$ cat config.mk
export PLATFORM = ihp-sg13g2
export DESIGN_NAME = pipe_stage_reg
export DESIGN_NICKNAME = d
export VERILOG_FILES = /design/src/rtl/cpu_pipe_pkg.sv /design/src/rtl/pipe_data_reg.sv /design/src/rtl/pipe_stage_reg.sv
export SDC_FILE = /design/constraint.sdc
export NUM_CORES = 1
export LEC_CHECK = 0
export ABC_CLOCK_PERIOD_IN_PS = 1590
export BUFFER_PORTS_ARGS = -buffer_cell sg13g2_buf_2
export CAP_MARGIN = 20
export CELL_PAD_IN_SITES_DETAIL_PLACEMENT = 0
export CELL_PAD_IN_SITES_GLOBAL_PLACEMENT = 2
export CORE_MARGIN = 24
export CORE_UTILIZATION = 44
export CTS_CLUSTER_SIZE = 4
export DETAILED_ROUTE_END_ITERATION = 6
export PLACE_DENSITY_LB_ADDON = 0.08
export SYNTH_ARGS = -nofsm -noshare
export SYNTH_HDL_FRONTEND = slang
export SYNTH_HIERARCHICAL = 1
export SYNTH_SLANG_ARGS = --single-unit
$ cat constraint.sdc
create_clock -name clk -period 1.59 [get_ports clk]
set_input_delay 0 -clock clk [delete_from_list [all_inputs] [get_ports clk]]
set_output_delay 0 -clock clk [all_outputs]
set_load 0.05 [all_outputs]
$ cat src/rtl/cpu_pipe_pkg.sv
// Shared definitions for the CPU pipeline-stage registers: stage-bundle widths,
// occupancy encoding and the bubble value a stage register holds after reset.
package cpu_pipe_pkg;

    localparam int IF_ID_W     = 64;   // pc + fetched instruction
    localparam int ID_EX_W     = 148;
    localparam int EX_MEM_W    = 106;
    localparam int MEM_WB_W    = 71;
    localparam int MAX_STAGE_W = 148;

    localparam logic [1:0] OCC_EMPTY = 2'd0;
    localparam logic [1:0] OCC_FULL  = 2'd1;
    localparam logic [1:0] OCC_SKID  = 2'd2;

    // The control state doubles as the occupancy count.
    typedef enum logic [1:0] {
        ST_EMPTY   = OCC_EMPTY,
        ST_FULL    = OCC_FULL,
        ST_SKIDDED = OCC_SKID
    } occ_state_e;

    // An all-zero bundle decodes as a NOP with every write-enable cleared.
    localparam logic [MAX_STAGE_W-1:0] NOP_BUNDLE = '0;

endpackage

$ cat src/rtl/pipe_data_reg.sv
// WIDTH-bit payload register with load enable; used for the main and skid
// entries of a pipeline stage.
module pipe_data_reg #(
    parameter int               WIDTH     = 32,
    parameter logic [WIDTH-1:0] RESET_VAL = '0
) (
    input  logic             clk,
    input  logic             rst_n,
    input  logic             load_i,
    input  logic [WIDTH-1:0] d_i,
    output logic [WIDTH-1:0] q_o
);

    logic [WIDTH-1:0] data_q;

    // NOTE: the payload is reset as well, so downstream sees the defined bubble rather than X out of reset.
    always_ff @(posedge clk or negedge rst_n) begin
        if (!rst_n) begin
            data_q <= RESET_VAL;
        end else if (load_i) begin
            data_q <= d_i;
        end
    end

    assign q_o = data_q;

endmodule

$ cat src/rtl/pipe_stage_reg.sv
// Elastic pipeline-stage register: valid/ready handshake, flush, occupancy and
// an optional two-entry skid buffer that registers in_ready.
module pipe_stage_reg
    import cpu_pipe_pkg::*;
#(
    parameter int               WIDTH     = 32,
    parameter logic [WIDTH-1:0] RESET_VAL = WIDTH'(NOP_BUNDLE),
    parameter bit               SKID      = 1'b1
) (
    input  logic             clk,
    input  logic             rst_n,
    input  logic             in_valid,
    output logic             in_ready,
    input  logic [WIDTH-1:0] in_data,
    output logic             out_valid,
    input  logic             out_ready,
    output logic [WIDTH-1:0] out_data,
    input  logic             flush,
    output logic [1:0]       occupancy
);

    occ_state_e       state_q, state_d;
    logic             out_valid_q, out_valid_d;
    logic             in_ready_q, in_ready_d;
    logic             in_fire, out_fire;
    logic             load_main, main_from_skid;
    logic [WIDTH-1:0] skid_data, main_d;

    // Without the skid entry the stage can only refill in the cycle it drains.
    assign in_ready = SKID ? in_ready_q : (!out_valid_q || out_ready);
    assign in_fire  = in_valid && in_ready;
    assign out_fire = out_valid_q && out_ready;

    // NOTE: every signal this block drives gets a default first, so no path can infer a latch.
    always_comb begin
        state_d        = state_q;
        load_main      = 1'b0;
        main_from_skid = 1'b0;
        case (state_q)
            ST_EMPTY: begin
                if (in_fire) begin
                    state_d   = ST_FULL;
                    load_main = 1'b1;
                end
            end
            ST_FULL: begin
                if (in_fire && out_fire) begin
                    load_main = 1'b1;
                end else if (in_fire) begin
                    state_d = SKID ? ST_SKIDDED : ST_FULL;
                end else if (out_fire) begin
                    state_d = ST_EMPTY;
                end
            end
            ST_SKIDDED: begin
                if (out_fire) begin
                    state_d        = ST_FULL;
                    load_main      = 1'b1;
                    main_from_skid = 1'b1;
                end
            end
            default: state_d = ST_EMPTY;
        endcase
        if (flush) begin
            state_d   = ST_EMPTY;
            load_main = 1'b0;
        end
        out_valid_d = (state_d != ST_EMPTY);
        in_ready_d  = (state_d != ST_SKIDDED);
    end

    // NOTE: state registers use <= so every flop samples the same pre-edge values.
    always_ff @(posedge clk or negedge rst_n) begin
        if (!rst_n) begin
            state_q     <= ST_EMPTY;
            out_valid_q <= 1'b0;
            in_ready_q  <= 1'b1;
        end else begin
            state_q     <= state_d;
            out_valid_q <= out_valid_d;
            in_ready_q  <= in_ready_d;
        end
    end

    assign main_d = main_from_skid ? skid_data : in_data;

    pipe_data_reg #(
        .WIDTH     (WIDTH),
        .RESET_VAL (RESET_VAL)
    ) u_main (
        .clk    (clk),
        .rst_n  (rst_n),
        .load_i (load_main),
        .d_i    (main_d),
        .q_o    (out_data)
    );

    if (SKID) begin : g_skid
        logic load_skid;

        // The skid entry captures exactly the beat that arrived while main was stalled.
        assign load_skid = (state_q == ST_FULL) && (state_d == ST_SKIDDED);

        pipe_data_reg #(
            .WIDTH     (WIDTH),
            .RESET_VAL (RESET_VAL)
        ) u_skid (
            .clk    (clk),
            .rst_n  (rst_n),
            .load_i (load_skid),
            .d_i    (in_data),
            .q_o    (skid_data)
        );
    end else begin : g_no_skid
        assign skid_data = RESET_VAL;
    end

    assign out_valid = out_valid_q;
    assign occupancy = state_q;

endmodule

==> summary.txt, run 1 <==
initial antenna violation count = 0
Slew @ Worst Pin = 0.232 ns
Leak Pwr = 0.384 µW
Power Dens Cells = 796 nW/µm²
clock buffer depth = 2
Design Area, Final = 7330 µm²
Cells after DPL = 291
drc violations = 0
first-pass GRT wire length = 15.7 mm
flop2flop setup slack = 0.31 ns
post-synthesis register bit count = 68
TAP cells = 0
Yosys Warn Count = 5
1st-pass router iterations = 4
CP Capture Type = register
CP Launch Point = occupancy[1]$_DFF_PN0_
synth unique cells = 21
CP required = 1.80 ns
Root Buffer = buf_4
min-delay worst type = primary input to register
area taken by multi-input logic gates = 1980 µm²
CP Class = register to register
number of clock sinks = 68
via-per-instance ratio = 5.58
total global-route track usage = 5.52%
sequential-to-total area share from yosys stat = 58.0%
Core Area = 12500 µm²
Slew Limit Headroom = 90.7%
HP Start = flush
reg2reg end = g_skid.u_skid/q_o[17]$_DFFE_PN0P_
Metal3 wire len = 4.75 mm
final worst path period share = 80.4%
wire per inst = 28.4 µm
vias = 1997
htree depth = 4
failing checks = max-fanout violations
max-fanout violation count = 1
maximum fanout along the worst path = 8
Sum Neg Setup Slack = 0 ns
GRT Residual Overflow = 0
Worst R2R Path Depth = 5
worst reg2reg startpoint = occupancy[1]$_DFF_PN0_
area of placed instances = 6250 µm²
hold path depth = 3
Clock Latency Late Sink = 0.33 ns
hold worst-path end = in_ready$_DFF_PN1_
Cell Rows = 29
Die H = 162 µm
skew final = 0.00366 ns
nets@finish = 385
syn nets = 233
Max Cap Viol = 0
Starting Density = 45.9%
Metal2 wire length = 5.38 mm
post-DP HPWL = 7.60 mm
Tmin final = 1.28 ns
number of global-route vias before repair = 2369
antenna viol nets, final = 0
Clock transition at path regs = 0.03 ns
Mapped Cells = 196
Ports = 73
WL Metal4 = 26 µm
outcome = finished with violations
most common cell after layout, fill and taps aside = mux2_1
initial DRC count = 82
Final GP Congestion = 0.527
die area = 26300 µm²
Max Used Layer = Metal4
Fillers = 631
Max Slew Vio Count = 0
Num CTS Buffers = 17
Chip Width = 162 µm
Post-Layout Cell Count = 358
max frequency = 0.782 GHz
crit path DAT = 1.49 ns
WL final = 10.2 mm
TritonCTS clock tree = built
storage element area = 3330 µm²
Syn-to-layout area delta = 27.5%
Worst setup SP type = register
Max rail drop VDD = 8.61 mV
share of layout cells above drive strength 1 = 29.1%
syn avg cell area = 29.3 µm²
largest net degree at the start of global routing = 17
final hold vios = 0
port bufs = 72
final setup fails = 0
mapped cell area = 5750 µm²
Antenna Cells = 0
most frequent cells in the layout = mux2_1 (90), buf_2 (75), dfrbpq_1 (68), dlygate4sd3_1 (38), buf_1 (29)
unrepaired setup endpoints after global routing = no
-- stage by stage --
stage | hold slack (ns) | total power, µW | setup WS, ns | util [%]
2_1_floorplan | 0.0587 | 4200 | 0.348 | -
3_3_place_gp | 0.170 | 4530 | 0.319 | 49.9
3_5_place_dp | 0.171 | 4540 | 0.297 | 49.9
4_1_cts | 0.193 | 5890 | 0.300 | 58.5
5_1_grt | 0.201 | 6100 | 0.215 | 58.5
6_report | 0.210 | 5830 | 0.311 | 58.5
-- worst max-delay path, stage by stage, from the launching register on --
cell	delay [ns]
dfrbpq_1	0.20
buf_1	0.14
nor2_1	0.08
and4_2	0.30
buf_1	0.24
mux2_1	0.21
-- where the power goes --
group | switching, µW | total (µW) | internal, µW
Clock | 492 | 1270 | 779
Sequential | 196 | 3320 | 3120
Combinational | 669 | 1240 | 575
-- synth_stat cells --
| cell | count | area share (%) |
|---|---|---|
| and4_2 | 1 | 0.28 |
| and2_1 | 2 | 0.32 |
| mux2_2 | 6 | 2.1 |
| nand2_2 | 1 | 0.19 |
| a21o_1 | 1 | 0.22 |
| a22oi_1 | 1 | 0.19 |
| buf_8 | 3 | 1.2 |
| nand2b_2 | 1 | 0.25 |
| a221oi_1 | 2 | 0.51 |
| dfrbpq_1 | 68 | 58 |
| mux2_1 | 90 | 28 |
| nand3b_1 | 2 | 0.44 |
| nor4_1 | 1 | 0.19 |
| and3_1 | 1 | 0.22 |
| nor2b_1 | 2 | 0.32 |
| nor2_1 | 2 | 0.25 |
| a21oi_1 | 1 | 0.16 |
| nor3_1 | 1 | 0.16 |
| inv_1 | 1 | 0.095 |
| buf_16 | 8 | 6.3 |
| nor2_2 | 1 | 0.19 |
-- flip-flops by register name (all words and copies together), names as in the netlist --
name               count
g_skid.u_skid/q_o     32
u_main/q_o            32
occupancy              2
in_ready               1
out_valid              1
-- how the worst max path moves through the flow --
| stage | cells after the start | slack [ns] | end |
|---|---|---|---|
| after detailed placement | 5 | 0.30 | g_skid.u_skid/q_o[13]$_DFFE_PN0P_ |
| after CTS | 5 | 0.30 | g_skid.u_skid/q_o[11]$_DFFE_PN0P_ |
| after global routing | 5 | 0.21 | g_skid.u_skid/q_o[11]$_DFFE_PN0P_ |
| after global placement | 6 | 0.32 | u_main/q_o[11]$_DFFE_PN0P_ |
| final | 5 | 0.31 | g_skid.u_skid/q_o[17]$_DFFE_PN0P_ |
| after floorplan | 6 | 0.35 | u_main/q_o[0]$_DFFE_PN0P_ |
-- logic make-up (layout without fill, tap and decap cells) --
| logic type | after synthesis | count (layout) | share of synthesized area [%] |
|---|---|---|---|
| flops | 68 | 68 | 58.0 |
| mux | 96 | 96 | 30.5 |
| simple gates | 15 | 15 | 2.81 |
| compound gates | 5 | 5 | 1.07 |
| buf+inv | 12 | 174 | 7.64 |
-- repair_timing --
item	CTS	global route
hold buffers	38	0
gates resized for setup	0	0
setup buffers	0	0
hold endpoints to repair	72	0
setup endpoints to repair	0	0
-- cell type report --
| cell class | count | area share, % |
|---|---|---|
| flip-flops and latches | 68 | 45.5 |
| clock inverters | 12 | 0.891 |
| inverters | 1 | 0.0743 |
| clock buffers | 17 | 5.35 |
| multi-input cells | 116 | 27.0 |
| repair buffers | 144 | 21.3 |
-- layer usage --
metal / vias to the layer above / GRT usage (%)
Metal2: 909 / 13.1
Metal1: 1082 / -
Metal5: - / 0
Metal3: 6 / 9.39
Metal4: 0 / 0
No activity file was read; power rests on OpenSTA's default activity.
==> run 2, diff against run 1 <==
- ABC_CLOCK_PERIOD_IN_PS: 1590 -> 1000
- CORE_UTILIZATION: 44 -> 37
- clock period: 1.59 -> 1 ns (I/O delays scaled with it)
==> run 2 against run 1 <==
Effect of this change:
- the run ends with max-fanout violations, negative setup slack unresolved
- design area grew 7.6%
- sequential cell count is the same
- global-route usage shrank 0.54 points
==> summary.txt, run 2 (synthesis gave the netlist of run 1 again) <==
register share of total power = 56.0% (-0.9 points)
Core Area = 15000 µm² (+20%)
first-pass GRT wire length = 16.0 mm (+1.7%)
CP Capture Type = register
antenna viol nets, final = 0 (unchanged)
worst reg2reg startpoint = out_valid$_DFF_PN0_
overall power = 9400 µW (+61%)
TritonCTS clock tree = built
1st-pass router iterations = 4 (unchanged)
NetSw = 2180 µW (+61%)
Slew @ Worst Pin = 0.220 ns (-0.0124 ns)
Antenna Cells = 0 (unchanged)
skew final = 0.00321 ns (-0.000452 ns)
Leak Pwr = 0.523 µW (+36%)
Power Dens Cells = 1190 nW/µm² (+50%)
post-DP HPWL = 7.75 mm (+1.9%)
hold path depth = 4 (+1)
Num CTS Buffers = 17 (unchanged)
fin worst setup slack = -0.0160 ns (-0.327 ns)
htree depth = 4 (unchanged)
Max Slew Vio Count = 0 (unchanged)
Worst R2R Path Depth = 6 (+1)
Ports = 73 (unchanged)
clock buffer depth = 2 (unchanged)
Worst setup SP type = register
number of global-route vias before repair = 2348 (-0.89%)
Chip Width = 173 µm (+6.4%)
Comb power frac = 22.3% (+1.0 points)
via-per-instance ratio = 5.47 (-2.0%)
initial antenna violation count = 0 (unchanged)
port bufs = 72 (unchanged)
CP Class = register to register
Tmin final = 1.02 ns (-0.263 ns)
share of layout cells above drive strength 1 = 35.5% (+6.4 points)
die area = 29800 µm² (+13%)
hold worst-path end = u_main/q_o[28]$_DFFE_PN0P_
Post-Layout Cell Count = 375 (+4.7%)
Syn-to-layout area delta = 37.2%
final hold vios = 0 (unchanged)
Clk pwr share = 21.6% (-0.2 points)
Starting Density = 38.2% (-7.7 points)
total global-route track usage = 4.98% (-0.54 points)
final setup fails = 21 (+21)
most frequent cells in the layout = mux2_1 (90), buf_2 (79), dfrbpq_1 (65), dlygate4sd3_1 (36), buf_8 (30)
Cell Rows = 32 (+10%)
max frequency = 0.984 GHz (+26%)
max-fanout violation count = 1 (unchanged)
maximum fanout along the worst path = 7 (-1)
Clock transition at path regs = 0.03 ns (about the same)
Fillers = 802 (+27%)
failing checks = max-fanout violations, negative setup slack
Die H = 173 µm (+6.4%)
flop2flop setup slack = -0.02 ns (-0.33 ns)
reg2reg end = u_main/q_o[16]$_DFFE_PN0P_
wire per inst = 28.0 µm (-1.3%)
outcome = finished with violations
drc violations = 0 (unchanged)
area of placed instances = 6600 µm² (+5.5%)
Design Area, Final = 7890 µm² (+7.6%)
Final GP Congestion = 0.498 (-5.5%)
switching share of power = 23.2% (-0.060 points)
unrepaired setup endpoints after global routing = yes
final worst path period share = 102% (+21 points)
CP required = 1.21 ns (-0.59 ns)
nets@finish = 402 (+4.4%)
TAP cells = 0 (unchanged)
number of clock sinks = 68 (unchanged)
crit path DAT = 1.23 ns (-0.26 ns)
Cells after DPL = 296 (+1.7%)
HP Start = flush
WL final = 10.5 mm (+3.4%)
Int Pwr = 7220 µW (+61%)
initial DRC count = 60 (-27%)
GRT Residual Overflow = 0 (unchanged)
vias = 2050 (+2.7%)
min-delay worst type = primary input to register
Max Cap Viol = 0 (unchanged)
Clock Latency Late Sink = 0.33 ns (about the same)
Max rail drop VDD = 11.6 mV (+34%)
largest net degree at the start of global routing = 17 (unchanged)
Root Buffer = buf_4
most common cell after layout, fill and taps aside = mux2_1
Slew Limit Headroom = 91.2% (+0.49 points)
[run 2: what timing repair did]
action / in CTS / in global routing
pin swaps: 2 / 3
endpoints found under the setup margin: 40 / 41
hold endpoints to repair: 72 / 0
gates resized for setup: 4 / 9
hold buffers: 36 / 0
setup buffers: 8 / 6
[run 2: worst max path at each step]
stage	depth (start not counted)	start	end
4_1_cts	6	occupancy[1]$_DFF_PN0_	u_main/q_o[17]$_DFFE_PN0P_
6_report	6	out_valid$_DFF_PN0_	u_main/q_o[16]$_DFFE_PN0P_
3_5_place_dp	6	in_ready$_DFF_PN1_	u_main/q_o[23]$_DFFE_PN0P_
2_1_floorplan	5	occupancy[0]$_DFF_PN0_	u_main/q_o[29]$_DFFE_PN0P_
3_3_place_gp	6	occupancy[1]$_DFF_PN0_	u_main/q_o[27]$_DFFE_PN0P_
5_1_grt	6	out_valid$_DFF_PN0_	u_main/q_o[23]$_DFFE_PN0P_
[run 2: power by group through the flow]
stage	registers, µW	logic, µW	clock network [µW]
after floorplan	5910	764	0
after global placement	5310	1990	0
after detailed placement	5310	2000	0
after CTS	5290	2100	2100
after global routing	5360	2230	2220
final	5270	2100	2030
[run 2: layer usage]
layer / routed length (µm) / vias to the layer above / GRT usage [%]
Metal1: - / 1116 / -
Metal2: 5450 / 925 / 11.6
Metal3: 5020 / 9 / 8.65
Metal4: 31 / 0 / 0
Metal5: 0 / - / 0
[run 2: area by class of cell]
class	instances	area, µm²	area share (%)
flip-flops and latches	68	3340	42.3
repair buffers	161	2100	26.6
multi-input cells	116	1990	25.2
clock buffers	17	392	4.97
clock inverters	12	65.3	0.828
inverters	1	5.44	0.0690
[run 2: per-stage QoR]
stage                     utilization (%)  setup WS, ns  TNS, ns  hold slack [ns]
after floorplan                         -       -0.0916    -2.22           0.0587
after global placement               43.9       -0.0407   -0.737            0.174
after detailed placement             43.9       -0.0455   -0.761            0.176
after CTS                            51.5       -0.0229   -0.327           0.0236
after global routing                 52.4       -0.0887    -2.03           0.0523
final                                52.4       -0.0160   -0.144           0.0495
[run 2: worst max-delay path: stages (launching register included)]
cell and delay [ns]:
dfrbpq_2 0.19, and2_2 0.11, nand3b_1 0.10, a21oi_2 0.13, buf_8 0.12, buf_2 0.08, mux2_1 0.15
==> run 3, diff against run 2 <==
- ABC_CLOCK_PERIOD_IN_PS: 1000 -> 1300
- CORE_UTILIZATION: 37 -> 44
- clock period: 1 -> 1.3 ns (I/O delays scaled with it)
==> run 3 against run 2 <==
Effect of this change:
- clock-buffer cell count stayed put
- highest routed layer is now Metal5
- the run ends with negative hold slack, max-fanout violations unresolved
- largest power group unchanged
- total power down 24%
- design area fell by 6.7%
==> summary.txt, run 3 (synthesis gave the netlist of run 1 again) <==
outcome = finished with violations
failing checks = negative hold slack, max-fanout violations
nets@finish = 380 (-5.5%)
Clock transition at path regs = 0.03 ns (about the same)
Num CTS Buffers = 17 (unchanged)
TAP cells = 0 (unchanged)
CP required = 1.51 ns (+0.30 ns)
share of layout cells above drive strength 1 = 32.3% (-3.2 points)
Max Slew Vio Count = 0 (unchanged)
register share of total power = 56.9% (+0.9 points)
die area = 26300 µm² (-12%)
WL Metal4 = 52 µm (+68%)
storage element area = 3330 µm² (-0.16%)
htree depth = 4 (unchanged)
reg2reg end = u_main/q_o[20]$_DFFE_PN0P_
skew final = 0.00382 ns (+0.000606 ns)
vias = 1982 (-3.3%)
drc violations = 0 (unchanged)
max-fanout violation count = 1 (unchanged)
crit path DAT = 1.38 ns (+0.15 ns)
number of global-route vias before repair = 2368 (+0.85%)
largest net degree at the start of global routing = 17 (unchanged)
Metal3 wire len = 4.78 mm (-4.8%)
number of clock sinks = 68 (unchanged)
Comb power frac = 21.3% (-1.0 points)
Chip Width = 162 µm (-6.0%)
final setup fails = 0 (-100%)
final hold vios = 2 (+2)
hold path depth = 4 (unchanged)
Max Cap Viol = 0 (unchanged)
Sum Neg Setup Slack = 0 ns (+0.144 ns)
Fillers = 643 (-20%)
max frequency = 0.855 GHz (-13%)
most frequent cells in the layout = mux2_1 (90), buf_2 (76), dfrbpq_1 (68), dlygate4sd3_1 (36), buf_8 (20)
Int Pwr = 5480 µW (-24%)
Max rail drop VDD = 8.44 mV (-27%)
Ports = 73 (unchanged)
final worst path period share = 90.0% (-12 points)
clock buffer depth = 2 (unchanged)
GRT Residual Overflow = 0 (unchanged)
Slew Limit Headroom = 90.8% (-0.48 points)
hold worst-path end = occupancy[1]$_DFF_PN0_
Syn-to-layout area delta = 28.0%
Max Used Layer = Metal5
Worst R2R Path Depth = 6 (unchanged)
flop2flop setup slack = 0.13 ns (+0.15 ns)
Tmin final = 1.17 ns (+0.154 ns)
area of placed instances = 6300 µm² (-4.5%)
Metal2 wire length = 4.96 mm (-9.1%)
Post-CTS Setup Inserts = 0 (-8)
CP Class = register to register
maximum fanout along the worst path = 8 (+1)
via-per-instance ratio = 5.61 (+2.7%)
initial antenna violation count = 0 (unchanged)
Slew @ Worst Pin = 0.232 ns (+0.0120 ns)
switching share of power = 23.0% (-0.18 points)
Clock Latency Late Sink = 0.33 ns (about the same)
Root Buffer = buf_4
Final GP Congestion = 0.520 (+4.4%)
min-delay worst type = primary input to register
HP Start = in_valid
antenna viol nets, final = 0 (unchanged)
unrepaired setup endpoints after global routing = no
Worst setup SP type = register
wire per inst = 27.8 µm (-0.80%)
Leak Pwr = 0.384 µW (-27%)
total global-route track usage = 5.44% (+0.46 points)
WL final = 9.81 mm (-6.6%)
Antenna Cells = 0 (unchanged)
Die H = 162 µm (-6.0%)
Core Area = 12500 µm² (-17%)
Clk pwr share = 21.7% (about the same)
NetSw = 1640 µW (-25%)
initial DRC count = 70 (+17%)
TritonCTS clock tree = built
most common cell after layout, fill and taps aside = mux2_1
Hold WS = -0.00205 ns (-0.0516 ns)
CP Capture Type = register
1st-pass router iterations = 4 (unchanged)
area taken by multi-input logic gates = 1980 µm² (-0.55%)
worst reg2reg startpoint = occupancy[1]$_DFF_PN0_
first-pass GRT wire length = 15.8 mm (-1.0%)
post-DP HPWL = 7.40 mm (-4.4%)
Cell Rows = 29 (-9.4%)
Design Area, Final = 7360 µm² (-6.7%)
Power Dens Cells = 969 nW/µm² (-19%)
port bufs = 72 (unchanged)
Starting Density = 45.9% (+7.7 points)
-- run 3: cell count changes in the layout (fill, tap and decap cells not counted), sizes merged --
cell / delta
buf: -22
-- run 3: power by group through the flow --
stage               sequential (µW)  combinational, µW  clock, µW
finish                         4060               1520       1550
CTS                            4070               1540       1580
floorplan                      4550                587          0
global route                   4130               1630       1680
global placement               4090               1460          0
detailed placement             4080               1470          0
-- run 3: cell type report --
class	instances	area share [%]
repair buffers	139	21.5
inverters	1	0.0740
flip-flops and latches	68	45.3
clock buffers	17	5.33
multi-input cells	116	26.9
clock inverters	12	0.888
-- run 3: layer usage --
metal   global-route usage (%)  vias to the layer above
Metal4                       0                        2
Metal5                       0                        -
Metal1                       -                     1080
Metal3                    9.68                       13
Metal2                    12.3                      887
-- run 3: how the worst max path moves through the flow --
stage	from	end	slack [ns]	depth (start not counted)
6_report	occupancy[1]$_DFF_PN0_	u_main/q_o[20]$_DFFE_PN0P_	0.13	6
5_1_grt	out_valid$_DFF_PN0_	u_main/q_o[20]$_DFFE_PN0P_	0.02	6
4_1_cts	in_ready$_DFF_PN1_	u_main/q_o[7]$_DFFE_PN0P_	0.08	6
3_5_place_dp	in_ready$_DFF_PN1_	u_main/q_o[11]$_DFFE_PN0P_	0.09	6
3_3_place_gp	in_ready$_DFF_PN1_	u_main/q_o[12]$_DFFE_PN0P_	0.12	6
2_1_floorplan	occupancy[1]$_DFF_PN0_	u_main/q_o[0]$_DFFE_PN0P_	0.06	6
-- run 3: repair_timing --
item / in CTS / in global routing
hold buffers: 36 / 0
endpoints found under the setup margin: 0 / 18
gates resized for setup: 0 / 2
endpoints found under the hold margin: 68 / 0
-- run 3: worst max-delay path, cell delays in order, from the launching register on --
cell and delay, ns:
dfrbpq_1 0.24, nor2b_1 0.13, a22oi_1 0.08, a21oi_1 0.14, buf_8 0.12, buf_2 0.15, mux2_1 0.19
-- run 3: metrics by stage --
step / utilization, % / worst slack [ns] / hold slack (ns) / std cells / power, µW
global route: 58.7 / 0.0187 / 0.0169 / 353 / 7440
detailed placement: 50.3 / 0.0877 / 0.167 / 288 / 5560
finish: 58.7 / 0.130 / -0.00205 / 353 / 7130
floorplan: - / 0.0576 / 0.0587 / 196 / 5130
CTS: 58.7 / 0.0785 / 0.00564 / 353 / 7190
global placement: 50.3 / 0.118 / 0.165 / 288 / 5550
